`config.mk`:
```
export PLATFORM = ihp-sg13g2
export DESIGN_NAME = cla_pipe_adder_flat
export DESIGN_NICKNAME = d
export VERILOG_FILES = /design/src/rtl/cla_pipe_adder_pkg.sv /design/src/rtl/cla_pipe_adder_if.sv /design/src/rtl/cla_pipe_adder_group.sv /design/src/rtl/cla_pipe_adder.sv /design/src/flat_wrapper.sv
export SDC_FILE = /design/constraint.sdc
export NUM_CORES = 1
export LEC_CHECK = 0
export BUFFER_PORTS_ARGS = -buffer_cell sg13g2_buf_2
export CORE_MARGIN = 30
export CORE_UTILIZATION = 52
export CTS_CLUSTER_SIZE = 8
export DETAILED_ROUTE_END_ITERATION = 10
export GPL_TIMING_DRIVEN = 0
export MAX_ROUTING_LAYER = Metal4
export PLACE_DENSITY_LB_ADDON = 0.05
export SLEW_MARGIN = 20
export SYNTH_ARGS = -nofsm -noshare
export SYNTH_HDL_FRONTEND = slang
export SYNTH_SLANG_ARGS = --single-unit
```
`constraint.sdc`:
```
create_clock -name clk -period 1.9 [get_ports clk]
set_input_delay 0.285 -clock clk [delete_from_list [all_inputs] [get_ports clk]]
set_output_delay 0.285 -clock clk [all_outputs]
set_load 0.02 [all_outputs]
```
`src/rtl/cla_pipe_adder_pkg.sv`:
```
// Shared types, default geometry and the legality check for the pipelined CLA adder.
package cla_pkg;

  typedef enum logic {
    ADD = 1'b0,
    SUB = 1'b1
  } cla_op_e;

  localparam int CLA_DEF_WIDTH  = 32;
  localparam int CLA_DEF_GROUP  = 4;
  localparam int CLA_DEF_STAGES = 2;

  // WIDTH must split evenly into STAGES slices of whole GROUP-bit leaf blocks.
  function automatic bit cla_check(input int width, input int stages, input int group);
    if (width < 1 || stages < 1 || group < 1) return 1'b0;
    if (width % (stages * group) != 0) return 1'b0;
    return (stages <= width / group);
  endfunction

endpackage

```
`src/rtl/cla_pipe_adder_if.sv`:
```
// Operand-issue and writeback handshake bundle for cla_pipe_adder.
interface cla_pipe_adder_if
  import cla_pkg::*;
#(
  parameter int WIDTH = CLA_DEF_WIDTH
);
  logic             in_valid;
  logic             in_ready;
  logic [WIDTH-1:0] in_a;
  logic [WIDTH-1:0] in_b;
  logic             in_cin;
  logic             in_sub;
  logic             out_valid;
  logic             out_ready;
  logic [WIDTH-1:0] out_sum;
  logic             out_cout;
  logic             out_ovf;

  modport master (
    output in_valid, in_a, in_b, in_cin, in_sub, out_ready,
    input  in_ready, out_valid, out_sum, out_cout, out_ovf
  );

  modport slave (
    input  in_valid, in_a, in_b, in_cin, in_sub, out_ready,
    output in_ready, out_valid, out_sum, out_cout, out_ovf
  );
endinterface

```
`src/rtl/cla_pipe_adder_group.sv`:
```
// GROUP-bit combinational carry-lookahead leaf: sum bits plus group propagate/generate.
module cla_group #(
  parameter int GROUP = 4
) (
  input  logic [GROUP-1:0] a,
  input  logic [GROUP-1:0] b,
  input  logic             ci,
  output logic [GROUP-1:0] s,
  output logic             pg,
  output logic             gg
);
  logic [GROUP-1:0] p;
  logic [GROUP-1:0] g;
  logic [GROUP-1:0] c;
  logic             t_c;
  logic             t_g;

  assign p  = a ^ b;
  assign g  = a & b;
  assign pg = &p;
  assign s  = p ^ c;

  always_comb begin
    c   = '0;
    t_c = 1'b0;
    for (int i = 0; i < GROUP; i++) begin
      t_c = ci;
      for (int m = 0; m < i; m++) t_c = t_c & p[m];
      c[i] = t_c;
      for (int j = 0; j < i; j++) begin
        t_c = g[j];
        for (int m = j + 1; m < i; m++) t_c = t_c & p[m];
        c[i] = c[i] | t_c;
      end
    end
  end

  // Kept apart from the carry block so gg never appears to depend on ci.
  always_comb begin
    gg  = 1'b0;
    t_g = 1'b0;
    for (int j = 0; j < GROUP; j++) begin
      t_g = g[j];
      for (int m = j + 1; m < GROUP; m++) t_g = t_g & p[m];
      gg = gg | t_g;
    end
  end
endmodule

```
`src/rtl/cla_pipe_adder.sv`:
```
// Pipelined carry-lookahead add/subtract unit, one slice per stage with skewed operands/results.
// Optional signed-overflow output is built only when CLA_PIPE_OVF_EN is defined.
module cla_pipe_adder
  import cla_pkg::*;
#(
  parameter int WIDTH  = CLA_DEF_WIDTH,
  parameter int GROUP  = CLA_DEF_GROUP,
  parameter int STAGES = CLA_DEF_STAGES
) (
  input  logic                 clk,
  input  logic                 rst_n,
  cla_pipe_adder_if.slave      bus
);
  localparam int SEG = WIDTH / STAGES;
  localparam int NG  = SEG / GROUP;

  if (!cla_check(WIDTH, STAGES, GROUP)) begin : g_bad_cfg
    $error("cla_pipe_adder: WIDTH must be a multiple of STAGES*GROUP with STAGES <= WIDTH/GROUP");
  end

  function automatic logic [NG:0] group_carries(input logic [NG-1:0] p,
                                                input logic [NG-1:0] g,
                                                input logic          ci);
    logic [NG:0] c;
    logic        t;
    c = '0;
    for (int i = 0; i <= NG; i++) begin
      t = ci;
      for (int m = 0; m < i; m++) t = t & p[m];
      c[i] = t;
      for (int j = 0; j < i; j++) begin
        t = g[j];
        for (int m = j + 1; m < i; m++) t = t & p[m];
        c[i] = c[i] | t;
      end
    end
    return c;
  endfunction

  cla_op_e          op;
  logic             en;
  logic             cin_eff;
  logic [WIDTH-1:0] b_eff;
  logic [WIDTH-1:0] sum_out;
  logic [STAGES:0]  vld;
  logic [STAGES:0]  carry_q;
  logic [STAGES-1:0] slice_cout;

  // Subtraction is folded in at the input so later stages only ever add.
  assign op      = cla_op_e'(bus.in_sub);
  assign b_eff   = (op == SUB) ? ~bus.in_b : bus.in_b;
  assign cin_eff = (op == SUB) ? ~bus.in_cin : bus.in_cin;

  assign en            = !vld[STAGES] || bus.out_ready;
  assign bus.in_ready  = en;
  assign bus.out_valid = vld[STAGES];
  assign bus.out_sum   = sum_out;
  assign bus.out_cout  = carry_q[STAGES];

  always_ff @(posedge clk or negedge rst_n) begin
    if (!rst_n) begin
      vld     <= '0;
      carry_q <= '0;
    end else if (en) begin
      vld     <= {vld[STAGES-1:0], bus.in_valid};
      carry_q <= {slice_cout, cin_eff};
    end
  end

`ifdef CLA_PIPE_OVF_EN
  logic ovf_next;
  logic ovf_q;

  always_ff @(posedge clk or negedge rst_n) begin
    if (!rst_n) begin
      ovf_q <= 1'b0;
    end else if (en) begin
      ovf_q <= ovf_next;
    end
  end

  assign bus.out_ovf = ovf_q;
`else
  assign bus.out_ovf = 1'b0;
`endif

  for (genvar s = 0; s < STAGES; s++) begin : g_slice
    logic [SEG-1:0] a_d [s+1];
    logic [SEG-1:0] b_d [s+1];
    logic [SEG-1:0] r_d [STAGES-s];
    logic [SEG-1:0] sum_c;
    logic [NG-1:0]  pg;
    logic [NG-1:0]  gg;
    logic [NG:0]    gc;

    // Operands wait s cycles for their carry; results wait until the top slice is done.
    always_ff @(posedge clk or negedge rst_n) begin
      if (!rst_n) begin
        for (int j = 0; j <= s; j++) begin
          a_d[j] <= '0;
          b_d[j] <= '0;
        end
        for (int j = 0; j < STAGES - s; j++) r_d[j] <= '0;
      end else if (en) begin
        a_d[0] <= bus.in_a[s*SEG +: SEG];
        b_d[0] <= b_eff[s*SEG +: SEG];
        for (int j = 1; j <= s; j++) begin
          a_d[j] <= a_d[j-1];
          b_d[j] <= b_d[j-1];
        end
        r_d[0] <= sum_c;
        for (int j = 1; j < STAGES - s; j++) r_d[j] <= r_d[j-1];
      end
    end

    for (genvar g = 0; g < NG; g++) begin : g_grp
      cla_group #(.GROUP(GROUP)) u_grp (
        .a  (a_d[s][g*GROUP +: GROUP]),
        .b  (b_d[s][g*GROUP +: GROUP]),
        .ci (gc[g]),
        .s  (sum_c[g*GROUP +: GROUP]),
        .pg (pg[g]),
        .gg (gg[g])
      );
    end

    assign gc                    = group_carries(pg, gg, carry_q[s]);
    assign slice_cout[s]         = gc[NG];
    assign sum_out[s*SEG +: SEG] = r_d[STAGES-1-s];

`ifdef CLA_PIPE_OVF_EN
    if (s == STAGES - 1) begin : g_ovf
      assign ovf_next = gc[NG] ^ (a_d[s][SEG-1] ^ b_d[s][SEG-1] ^ sum_c[SEG-1]);
    end
`endif
  end
endmodule

```
`src/flat_wrapper.sv`:
```
// flat-port wrapper written by rule: the top's interface ports become plain ports
module cla_pipe_adder_flat import cla_pkg::*;
#(
  parameter int WIDTH  = CLA_DEF_WIDTH,
  parameter int GROUP  = CLA_DEF_GROUP,
  parameter int STAGES = CLA_DEF_STAGES
)
  (clk, rst_n, bus_in_valid, bus_in_a, bus_in_b, bus_in_cin, bus_in_sub, bus_out_ready, bus_in_ready, bus_out_valid, bus_out_sum, bus_out_cout, bus_out_ovf);
  cla_pipe_adder_if #(.WIDTH(WIDTH)) bus_i ();
  input  logic clk;
  input  logic rst_n;
  input wire logic [$bits(bus_i.in_valid)-1:0] bus_in_valid;
  input wire logic [$bits(bus_i.in_a)-1:0] bus_in_a;
  input wire logic [$bits(bus_i.in_b)-1:0] bus_in_b;
  input wire logic [$bits(bus_i.in_cin)-1:0] bus_in_cin;
  input wire logic [$bits(bus_i.in_sub)-1:0] bus_in_sub;
  input wire logic [$bits(bus_i.out_ready)-1:0] bus_out_ready;
  output wire logic [$bits(bus_i.in_ready)-1:0] bus_in_ready;
  output wire logic [$bits(bus_i.out_valid)-1:0] bus_out_valid;
  output wire logic [$bits(bus_i.out_sum)-1:0] bus_out_sum;
  output wire logic [$bits(bus_i.out_cout)-1:0] bus_out_cout;
  output wire logic [$bits(bus_i.out_ovf)-1:0] bus_out_ovf;
  assign bus_i.in_valid = bus_in_valid;
  assign bus_i.in_a = bus_in_a;
  assign bus_i.in_b = bus_in_b;
  assign bus_i.in_cin = bus_in_cin;
  assign bus_i.in_sub = bus_in_sub;
  assign bus_i.out_ready = bus_out_ready;
  assign bus_in_ready = bus_i.in_ready;
  assign bus_out_valid = bus_i.out_valid;
  assign bus_out_sum = bus_i.out_sum;
  assign bus_out_cout = bus_i.out_cout;
  assign bus_out_ovf = bus_i.out_ovf;
  cla_pipe_adder #(.WIDTH(WIDTH), .GROUP(GROUP), .STAGES(STAGES)) u_core (.clk(clk), .rst_n(rst_n), .bus(bus_i));
endmodule
```
==> results.md, run 1 <==
* Clock network power share at 27.5%
* Clock tree sinks at 150
* Slew @ Worst Pin at 0.3329 ns
* Initial Util at 52.96%
* Routed Antenna Nets at 0
* Final Worst Setup Slack at -0.05182 ns
* WL final at 28.75 mm
* Antenna diodes at 0
* Drc violations at 0
* Hold Vio Cnt, Final at 0
* Hold Path Depth at 3
* Setup Skew at 0.01313 ns
* Initial detailed-routing violation count at 290
* Vias/cell at 6.003
* Final setup fails at 4
* Yosys warnings at 1
* NumNets Final at 1007
* Max-fanout violation count at 1
* Synthesized area at 13520 um2
* First-pass DRT Iterations at 5
* Routability Congestion at 0.6799
* Core area at 25530 um2
* WL Metal2 at 14.38 mm
* Layout filler cell count at 1264
* Pint at 0.009810 W
* Startpoint Class: flip-flop
* Worst path required time at 2.14 ns
* P_leak at 685.8 nW
* CTS max path bufs at 3
* Number of cell rows at 42
* Peak VDD IR at 6.982 mV
* # port buffers at 103
* TritonCTS clock tree: done
* Insertion delay to the later sink of the worst-skew pair at 0.38 ns
* Placed Area at 14840 um2
* Total power at 0.01313 W
* Yosys reg bits at 150
* Vias in the first global route at 6037
* Gate power share at 25.4%
* Via count at 5673
* Max cap viols at 0
* Main synth FF type: dfrbpq_1
* Die width at 221.2 um
* Cells after Synth at 716
* Max Fclk at 512.3 MHz
* Root buffer cell: buf_8
* Area Overhead vs Synth at 22.04%
* Cell count of the worst reg-to-reg path at 14
* Critical path class: flip-flop to flip-flop
* Failing checks: max-fanout violations, negative setup slack
* Critical path arrival at 2.19 ns
* RSZ-0062 raised after global routing: true
* First-pass GRT wire length at 42.42 mm
* Initial antenna violation count at 0
* Power per Cell Area at 796.1 nW/um2
* Syn Nets at 786
* Number of hold buffers added after cts at 0
* Hold WS at 0.08991 ns
* Busiest grt layer: Metal2
* Flop pwr share at 47.2%
* H-tree levels at 5
* Register area share after synthesis at 54.36%
* Crit-path max FO at 7
* Critical path capture point type: flip-flop
* Post-route design area at 16500 um2
* Pins over their slew limit at 0
* Mean post-synth cell area at 18.88 um2
* Final HPWL DP at 22.36 mm
* Fraction of layout instances using a drive strength above 1 at 20.00%
* Metal3 routed WL at 13.39 mm
* Total GRT Usage at 10.77%
* Psw at 0.003324 W
* Wirelength per Cell at 30.43 um
* Metal2 Usage GRT at 17.85%
* Sw Share at 25.31%
* WL Metal4 at 979 um
* Outcome: complete, but fails checks
* Period utilization at 102.7%
* Cell variety after synth at 30
* Max-slew headroom at 86.72%
* Die Y at 221.2 um
* Largest net degree at the start of global routing at 17
* Metal4 global-route usage at 0.4834%
* HP Class: input pin to flip-flop
* Die area at 48950 um2
* TritonCTS buffer count at 49
* I/O pin count at 106
* Metal3 Use GR at 13.30%
* Gr ovfl total at 0
* Clock slew at reported path FFs at 0.03 ns
* Num tapcells at 0
* Final min period at 1.952 ns
[power by group through the flow]
stage | registers (W) | clock network (W) | logic, W
5_1_grt | 0.00628 | 0.00379 | 0.00365
2_1_floorplan | 0.00615 | 0 | 0.00225
3_5_place_dp | 0.00619 | 0 | 0.00329
3_3_place_gp | 0.00617 | 0 | 0.00313
6_report | 0.00619 | 0.00361 | 0.00333
4_1_cts | 0.00616 | 0.00364 | 0.00338
[final timing paths]
check                      slack, ns                   endpoint                      from
min in group asynchronous       0.30   u_core.g_slice[1].r_d[3]                     rst_n
setup reg to reg               -0.05  u_core.g_slice[1].r_d[14]  u_core.g_slice[1].b_d[4]
hold / removal                  0.09   u_core.g_slice[0].a_d[3]               bus_in_a[3]
setup / recovery               -0.05  u_core.g_slice[1].r_d[14]  u_core.g_slice[1].b_d[4]
max in group asynchronous       0.82  u_core.g_slice[0].r_d[22]                     rst_n
hold reg to reg                 0.28   u_core.g_slice[1].r_d[1]  u_core.g_slice[1].r_d[1]
[timing repair]
item / CTS / global route
resized for setup: 4 / 11
endpoints found under the setup margin: 7 / 8
pin swaps: 10 / 19
setup buffers: 10 / 9
[registers in the layout, indices dropped and copies added, names as in the netlist]
signal / cells
u_core.g_slice.b_d: 48
u_core.g_slice.a_d: 48
u_core.vld: 3
u_core.g_slice.r_d: 32
u_core.carry_q: 3
u_core.bus.out_sum: 16
[metrics by stage]
| stage | setup WS, ns | TNS, ns | std cells | utilization, % |
|---|---|---|---|---|
| finish | -0.05182 | -0.09595 | 945 | 64.63 |
| global route | -0.1548 | -0.6865 | 945 | 64.63 |
| CTS | -0.009588 | -0.009588 | 941 | 64.65 |
| detailed placement | -0.2770 | -0.7330 | 872 | 58.12 |
| global placement | -0.4681 | -60.80 | 819 | 56.62 |
| floorplan | 0.1638 | 0 | 716 | - |
[placed cells by master (no fill, tap or decap), drive strengths merged, types with 6 or more instances in the layout]
cell,count
xnor2,75
o21ai,90
buf,287
a22oi,6
a21oi,33
inv,25
and2,6
nand2,85
nor3,14
nand3,11
a221oi,6
mux2,72
nor2,41
a21o,6
nor4,6
xor2,20
dfrbpq,150
[layout make-up]
class / instances / area (um2) / share of cell area [%]
buffer: 63 / 540.7 / 3.277
clock buffer: 49 / 1504 / 9.117
clock inverter: 10 / 54.43 / 0.3299
inverter: 15 / 81.65 / 0.4949
multi-input combinational: 482 / 5481 / 33.22
sequential: 150 / 7361 / 44.62
tie: 1 / 7.258 / 0.04399
timing repair buffer: 175 / 1468 / 8.897
[worst max-delay path: stages (launching register included)]
cell and delay, ns:
dfrbpq_1 0.16, buf_1 0.13, o21ai_1 0.12, a21oi_1 0.09, o21ai_1 0.13, a21oi_1 0.11, a221oi_1 0.18, a221oi_1 0.08
buf_2 0.13, nor4_2 0.17, nor4_2 0.10, buf_2 0.10, o21ai_1 0.12, xnor2_1 0.11, a21oi_1 0.07
[routing by layer]
metal   vias up  share of wire, %
Metal3      122                47
Metal4        0               3.4
Metal1     2970                 -
Metal5        -                 0
Metal2     2581                50
[kinds of logic after synthesis]
family / Yosys count / synth area share, %
other cells: 1 / 0.05368
compound gates: 141 / 10.08
flops: 150 / 54.36
xor+xnor: 95 / 10.20
mux: 72 / 9.677
simple gates: 174 / 10.23
buf+inv: 83 / 5.409
[Yosys cell counts (11+ instances only)]
master / number / area, um2
a21oi_1: 30 / 272.2
buf_1: 51 / 370.1
dfrbpq_1: 150 / 7348
inv_1: 15 / 81.65
mux2_1: 71 / 1288
nand2_1: 85 / 616.9
nand3_1: 11 / 99.79
nor2_1: 41 / 297.6
nor3_1: 14 / 127.0
o21ai_1: 90 / 816.5
xnor2_1: 75 / 1089
xor2_1: 20 / 290.3
Note: power is estimated with default switching activity, not from simulation.
==> run 2, diff against run 1 <==
--- a/config.mk
+++ b/config.mk
@@ -7,13 +7,12 @@
 export LEC_CHECK = 0
 export BUFFER_PORTS_ARGS = -buffer_cell sg13g2_buf_2
 export CORE_MARGIN = 30
-export CORE_UTILIZATION = 52
+export CORE_UTILIZATION = 55
 export CTS_CLUSTER_SIZE = 8
 export DETAILED_ROUTE_END_ITERATION = 10
 export GPL_TIMING_DRIVEN = 0
 export MAX_ROUTING_LAYER = Metal4
 export PLACE_DENSITY_LB_ADDON = 0.05
-export SLEW_MARGIN = 20
 export SYNTH_ARGS = -nofsm -noshare
 export SYNTH_HDL_FRONTEND = slang
 export SYNTH_SLANG_ARGS = --single-unit
==> constraint.sdc (replaced) <==
create_clock -name clk -period 2.2 [get_ports clk]
set_input_delay 0.33 -clock clk [delete_from_list [all_inputs] [get_ports clk]]
set_output_delay 0.33 -clock clk [all_outputs]
set_load 0.02 [all_outputs]
==> run 2 against run 1 <==
The flow finishes with violations (max-fanout violations). Combinational power decreased by 14%. Utilization rose by 3.1 points. Global-route usage grew 0.37 points. Register-to-register slack improved by 0.22 ns. Sequential share of layout area up 0.12 points. Count of clock-buffer cells in the layout unchanged. Non-clock buffer count shrank 10. Largest cell class unchanged.
==> results.md, run 2 (synthesis results as in run 1) <==
* Outcome: complete, but fails checks (unchanged)
* Failing checks: max-fanout violations (was max-fanout violations, negative setup slack)
* CTS max path bufs at 3 (unchanged)
* Crit-path max FO at 5 (was 7)
* Wirelength per Cell at 30.53 um (was 30.43 um)
* Crit path max-delay cell type: dfrbpq_1 (was a221oi_1)
* Die area at 46990 um2 (was 48950 um2)
* Crit-path most repeated cell: a21oi_2
* Post_cts resized at 0 (was 4)
* Power per Cell Area at 688.4 nW/um2 (was 796.1 nW/um2)
* Antenna diodes at 0 (unchanged)
* Layout filler cell count at 1128 (was 1264)
* H-tree levels at 5 (unchanged)
* Num tapcells at 0 (unchanged)
* Drc violations at 0 (unchanged)
* Max incr delay on CP at 0.25 ns (was 0.18 ns)
* Commonest non-fill, non-tap cell in the layout: dfrbpq_1 (unchanged)
* Vias/cell at 6.042 (was 6.003)
* Pins over their slew limit at 0 (unchanged)
* P_leak at 616.9 nW (was 685.8 nW)
* Post-route design area at 16430 um2 (was 16500 um2)
* Hold Vio Cnt, Final at 0 (unchanged)
* Max-fanout violation count at 1 (unchanged)
* HP Class: input pin to flip-flop (unchanged)
* Final setup fails at 0 (was 4)
* Gr ovfl total at 0 (unchanged)
* Insertion delay to the later sink of the worst-skew pair at 0.37 ns (was 0.38 ns)
* Root buffer cell: buf_8 (unchanged)
* Core area at 24250 um2 (was 25530 um2)
* Total power at 0.01131 W (was 0.01313 W)
* Die Y at 216.8 um (was 221.2 um)
* First-pass GRT wire length at 42.89 mm (was 42.42 mm)
* TritonCTS clock tree: done (unchanged)
* Initial detailed-routing violation count at 311 (was 290)
* Initial antenna violation count at 0 (unchanged)
* TritonCTS buffer count at 49 (unchanged)
* Critical path capture point type: flip-flop (unchanged)
* RSZ-0062 raised after global routing: false (was true)
* Largest regs: u_core.g_slice.a_d (48), u_core.g_slice.b_d (48), u_core.g_slice.r_d (32) (unchanged)
* Worst path required time at 2.42 ns (was 2.14 ns)
* Total GRT Usage at 11.14% (was 10.77%)
* Final min period at 2.035 ns (was 1.952 ns)
* Max-slew headroom at 87.14% (was 86.72%)
* Setup TNS at 0 ns (was -0.09595 ns)
* Initial Util at 55.75% (was 52.96%)
* Final Worst Setup Slack at 0.1647 ns (was -0.05182 ns)
* Vias in the first global route at 5866 (was 6037)
* Routability Congestion at 0.6574 (was 0.6799)
* NumNets Final at 997 (was 1007)
* Via count at 5649 (was 5673)
* First-pass DRT Iterations at 5 (unchanged)
* Area Overhead vs Synth at 21.50% (was 22.04%)
* Final core occ at 67.73% (was 64.63%)
* Peak VDD IR at 8.068 mV (was 6.982 mV)
* Commonest non-fill, non-tap cells in the layout: dfrbpq_1 (150), buf_1 (108), buf_2 (107), o21ai_1 (90), nand2_1 (85) (was dfrbpq_1 (143), buf_1 (117), buf_2 (113), o21ai_1 (90), nand2_1 (85))
* Dpl ws at 0.1419 ns (was -0.2770 ns)
* Clock tree sinks at 150 (unchanged)
* Crit path max-delay family: compound AO/OA/AOI/OAI gates (unchanged)
* Largest net degree at the start of global routing at 17 (unchanged)
* Placed Area at 14850 um2 (was 14840 um2)
* Critical path class: flip-flop to flip-flop (unchanged)
* Final HPWL DP at 22.20 mm (was 22.36 mm)
* Number of cell rows at 41 (was 42)
* Routed Antenna Nets at 0 (unchanged)
* Die width at 216.8 um (was 221.2 um)
* WL final at 28.54 mm (was 28.75 mm)
* Max cap viols at 0 (unchanged)
* CP bufs+invs at 0 (was 3)
* Fraction of layout instances using a drive strength above 1 at 18.72% (was 20.00%)
* Crit path cell chain: a21oi_2, or3_1, o21ai_1, a21o_2, a21oi_2, a221oi_1, nor4_1, nor4_2, a21oi_2, a21o_1, a221oi_1 (was buf_1, o21ai_1, a21oi_1, o21ai_1, a21oi_1, a221oi_1, a221oi_1, buf_2, nor4_2, nor4_2, buf_2, o21ai_1, xnor2_1, a21oi_1)
* Max Fclk at 491.3 MHz (was 512.3 MHz)
* I/O pin count at 106 (unchanged)
* # port buffers at 103 (unchanged)
* Startpoint Class: flip-flop (unchanged)
* Period utilization at 92.51% (was 102.7%)
* Post-CTS setup buffer count at 0 (was 10)
* Number of hold buffers added after cts at 0 (unchanged)
* Critical path arrival at 2.26 ns (was 2.19 ns)
* Slew @ Worst Pin at 0.3225 ns (was 0.3329 ns)
* Setup Skew at 0.007122 ns (was 0.01313 ns)
* Clock slew at reported path FFs at 0.03 ns (about the same)
[run 2: cell type report]
type | instances | area, um2 | share of cell area, %
Buffer | 68 | 649.6 | 3.954
Clock buffer | 49 | 1504 | 9.157
Clock inverter | 10 | 54.43 | 0.3314
Inverter | 15 | 81.65 | 0.4971
Multi-Input combinational cell | 482 | 5432 | 33.07
Sequential cell | 150 | 7348 | 44.74
Tie cell | 1 | 7.258 | 0.04418
Timing Repair Buffer | 160 | 1348 | 8.207
[run 2: tightest hold or removal path: stages]
cell	delay, ns
buf_2	0.06
nand2_1	0.03
o21ai_1	0.04
[run 2: per-layer routing]
metal / GRT usage, % / wire length [um] / vias to the layer above / part of all wire, %
Metal4: 0.07321 / 805 / 0 / 2.8
Metal5: - / 0 / - / 0
Metal3: 13.01 / 12870 / 110 / 45
Metal1: - / - / 2946 / -
Metal2: 19.85 / 14870 / 2593 / 52
[run 2: path summary, 6_finish.rpt]
check | start | cells past startpoint | to | slack, ns
setup / recovery | u_core.g_slice[1].a_d[0] | 11 | u_core.carry_q[2] | 0.16
hold / removal | bus_in_a[8] | 3 | u_core.g_slice[0].a_d[8] | 0.12
setup reg to reg | u_core.g_slice[1].a_d[0] | 11 | u_core.carry_q[2] | 0.16
hold reg to reg | u_core.g_slice[1].r_d[3] | 2 | u_core.g_slice[1].r_d[3] | 0.28
max in group asynchronous | rst_n | 6 | u_core.g_slice[0].a_d[2] | 0.87
min in group asynchronous | rst_n | 3 | u_core.g_slice[1].b_d[29] | 0.48
[run 2: per-stage QoR]
stage	hold WS, ns	instances
floorplan	0.2623	716
global placement	0.2706	819
detailed placement	0.2756	873
CTS	0.1036	932
global route	0.1014	935
finish	0.1245	935
[run 2: where the power goes]
part           switching, W  internal [W]  total, W
registers          0.000387       0.00492   0.00531
clock network      0.000972       0.00217   0.00314
logic               0.00150       0.00136   0.00286
==> run 3, diff against run 2 <==
--- a/config.mk
+++ b/config.mk
@@ -5,6 +5,7 @@
 export SDC_FILE = /design/constraint.sdc
 export NUM_CORES = 1
 export LEC_CHECK = 0
+export ABC_AREA = 1
 export BUFFER_PORTS_ARGS = -buffer_cell sg13g2_buf_2
 export CORE_MARGIN = 30
 export CORE_UTILIZATION = 55
==> run 3 against run 2 <==
Largest cell class unchanged. Largest power group unchanged. Register-to-register slack lost 0.33 ns. Fmax shrank 14%. Sequential share of layout area grew 1.5 points. Critical endpoint is now u_core.g_slice[1].r_d[6]. Critical path depth grew 14. Routed wire length shrank 0.58%. Die area shrank 4.6%. Sequential cell count is the same. Sequential power is essentially flat. The flow finishes with violations (max-fanout violations, negative setup slack). Critical path type unchanged. Combinational power shrank 6%. Clock skew shrank 0.0022 ns. Count of clock-buffer cells in the layout is the same.
==> results.md, run 3 <==
* Outcome: complete, but fails checks (unchanged)
* Failing checks: max-fanout violations, negative setup slack (was max-fanout violations)
* Final min period at 2.366 ns (was 2.035 ns)
* Largest regs: u_core.g_slice.a_d (48), u_core.g_slice.b_d (48), u_core.g_slice.r_d (32) (unchanged)
* NumNets Final at 1037 (was 997)
* Commonest cells in the netlist: dfrbpq_1 (150), nand2_1 (121), o21ai_1 (69) (was dfrbpq_1 (150), o21ai_1 (90), nand2_1 (85))
* WL final at 28.38 mm (was 28.54 mm)
* Die Y at 211.8 um (was 216.8 um)
* Area Overhead vs Synth at 25.65% (was 21.50%)
* Post-synth top area cell: dfrbpq_1 (unchanged)
* Critical path capture point type: flip-flop (unchanged)
* Synthesized area at 12670 um2 (was 13520 um2)
* CTS max path bufs at 3 (unchanged)
* Cells after Synth at 712 (was 716)
* Routed Antenna Nets at 0 (unchanged)
* Critical path arrival at 2.61 ns (was 2.26 ns)
* Mean post-synth cell area at 17.79 um2 (was 18.88 um2)
* Worst path required time at 2.44 ns (was 2.42 ns)
* Max-slew headroom at 87.24% (was 87.14%)
* Initial detailed-routing violation count at 269 (was 311)
* Syn Nets at 782 (was 786)
* Post-route design area at 15920 um2 (was 16430 um2)
* Clock tree sinks at 150 (unchanged)
* Setup TNS at -0.2914 ns (was 0 ns)
* I/O pin count at 106 (unchanged)
* Register area share after synthesis at 58.00% (was 54.36%)
* Final Worst Setup Slack at -0.1661 ns (was 0.1647 ns)
* Final HPWL DP at 21.32 mm (was 22.20 mm)
* First-pass GRT wire length at 41.25 mm (was 42.89 mm)
* Largest cells by area after synthesis: dfrbpq_1 (58%), nand2_1 (6.9%), mux2_1 (5.3%), o21ai_1 (4.9%), xnor2_1 (4.2%) (was dfrbpq_1 (54%), mux2_1 (9.5%), xnor2_1 (8.1%), o21ai_1 (6.0%), nand2_1 (4.6%))
* H-tree levels at 5 (unchanged)
* Vias/cell at 5.817 (was 6.042)
* P_leak at 548.2 nW (was 616.9 nW)
* TritonCTS buffer count at 49 (unchanged)
* Dpl ws at 0.06396 ns (was 0.1419 ns)
* Commonest non-fill, non-tap cell in the layout: buf_1 (was dfrbpq_1)
* Crit-path max FO at 3 (was 5)
* Yosys reg bits at 150 (unchanged)
* Critical path class: flip-flop to flip-flop (unchanged)
* # port buffers at 103 (unchanged)
* HP Class: input pin to flip-flop (unchanged)
* Total GRT Usage at 11.41% (was 11.14%)
* Num tapcells at 0 (unchanged)
* Startpoint Class: flip-flop (unchanged)
* Core area at 22860 um2 (was 24250 um2)
* Antenna diodes at 0 (unchanged)
* Gr ovfl total at 0 (unchanged)
* Main synth FF type: dfrbpq_1 (unchanged)
* Via count at 5672 (was 5649)
* Final setup fails at 4 (was 0)
* Cell variety after synth at 23 (was 30)
* Insertion delay to the later sink of the worst-skew pair at 0.37 ns (about the same)
* Die area at 44850 um2 (was 46990 um2)
* Vias in the first global route at 5748 (was 5866)
* TritonCTS clock tree: done (unchanged)
* Fraction of layout instances using a drive strength above 1 at 19.38% (was 18.72%)
* Max-fanout violation count at 1 (unchanged)
* Initial Util at 55.42% (was 55.75%)
* Power per Cell Area at 696.7 nW/um2 (was 688.4 nW/um2)
* Placed Area at 14010 um2 (was 14850 um2)
* Commonest non-fill, non-tap cells in the layout: buf_1 (149), dfrbpq_1 (145), nand2_1 (120), buf_2 (104), o21ai_1 (69) (was dfrbpq_1 (150), buf_1 (108), buf_2 (107), o21ai_1 (90), nand2_1 (85))
* Drc violations at 0 (unchanged)
* Initial antenna violation count at 0 (unchanged)
* Clock slew at reported path FFs at 0.03 ns (about the same)
* RSZ-0062 raised after global routing: true (was false)
* Routability Congestion at 0.6782 (was 0.6574)
* Hold Vio Cnt, Final at 0 (unchanged)
* Setup Skew at 0.004912 ns (was 0.007122 ns)
* Die width at 211.8 um (was 216.8 um)
* First-pass DRT Iterations at 4 (was 5)
* Slew @ Worst Pin at 0.3201 ns (was 0.3225 ns)
* Top-count cell post-synth: dfrbpq_1 (unchanged)
* Period utilization at 107.5% (was 92.51%)
* Root buffer cell: buf_8 (unchanged)
* Number of cell rows at 40 (was 41)
* Max Fclk at 422.6 MHz (was 491.3 MHz)
* Max cap viols at 0 (unchanged)
* Wirelength per Cell at 29.10 um (was 30.53 um)
* Top-area cell type share of the netlist area at 58.00% (was 54.36%)
* Peak VDD IR at 23.93 mV (was 8.068 mV)
* Pins over their slew limit at 0 (unchanged)
* Yosys warnings at 1 (unchanged)
* Largest net degree at the start of global routing at 17 (unchanged)
## run 3: repair_timing
action,in CTS,in global routing
setup buffers,0,45
resized for setup,0,9
hold buffers,0,0
setup endpoints to repair,0,7
## run 3: stage by stage
stage | utilization [%] | hold slack, ns | std cells | total power, W
floorplan | - | 0.2631 | 712 | 0.006855
global placement | 59.51 | 0.2699 | 815 | 0.007582
global route | 69.63 | 0.1113 | 975 | 0.01159
detailed placement | 61.29 | 0.2762 | 871 | 0.007731
CTS | 68.10 | 0.1165 | 930 | 0.01087
finish | 69.63 | 0.1388 | 975 | 0.01109
## run 3: cell families (layout without fill, tap and decap cells)
group / after synthesis / after routing / share of synthesized area, %
AND/OR/NAND/NOR: 242 / 242 / 15.34
flip-flops: 150 / 150 / 58.00
AO/OA/AOI/OAI: 127 / 127 / 9.179
buffers and inverters: 91 / 354 / 4.797
XOR/XNOR: 64 / 64 / 7.332
multiplexers: 37 / 37 / 5.299
other: 1 / 1 / 0.05728
## run 3: final timing paths
check | from | endpoint | slack (ns) | depth (start not counted)
worst min-delay path | bus_in_a[23] | u_core.g_slice[1].a_d[23] | 0.14 | 3
worst max register to register | u_core.g_slice[1].a_d[2] | u_core.g_slice[1].r_d[6] | -0.17 | 25
min in group asynchronous | rst_n | u_core.g_slice[1].a_d[31] | 0.46 | 3
max in group asynchronous | rst_n | u_core.g_slice[0].a_d[13] | 1.08 | 5
worst max-delay path | u_core.g_slice[1].a_d[2] | u_core.g_slice[1].r_d[6] | -0.17 | 25
worst min register to register | u_core.vld[1] | u_core.vld[2] | 0.28 | 1
## run 3: layout make-up
| type | count | area [um2] |
|---|---|---|
| buffer | 50 | 372.0 |
| clock inverter | 10 | 54.43 |
| sequential | 150 | 7357 |
| timing repair buffer | 204 | 1667 |
| fill | 1091 | 6942 |
| multi-input combinational | 470 | 4716 |
| inverter | 41 | 241.3 |
| tie | 1 | 7.258 |
| clock buffer | 49 | 1504 |
## run 3: metal layers
metal | routed length [um] | global-route usage (%) | vias up
Metal1 | - | - | 2940
Metal2 | 16010 | 21.59 | 2633
Metal3 | 11630 | 12.37 | 99
Metal4 | 740 | 0 | 0
Metal5 | 0 | - | -
## run 3: where the power goes
part | total, W | switching [W] | internal, W
clock network | 0.00312 | 0.000949 | 0.00217
registers | 0.00529 | 0.000350 | 0.00494
logic | 0.00269 | 0.00150 | 0.00119
## run 3: worst max-delay path: stages (launching register included)
cell	delay (ns)
dfrbpq_1	0.20
xor2_1	0.16
nand3_1	0.17
nand3_1	0.09
nand3_1	0.14
nand3_1	0.10
buf_1	0.08
buf_1	0.06
buf_1	0.07
buf_1	0.08
buf_1	0.07
buf_1	0.06
buf_1	0.06
buf_1	0.06
buf_1	0.09
buf_1	0.09
buf_1	0.07
buf_1	0.06
buf_1	0.06
buf_1	0.06
buf_1	0.06
buf_1	0.06
buf_1	0.07
a21oi_2	0.05
nand2b_1	0.09
a21oi_1	0.07
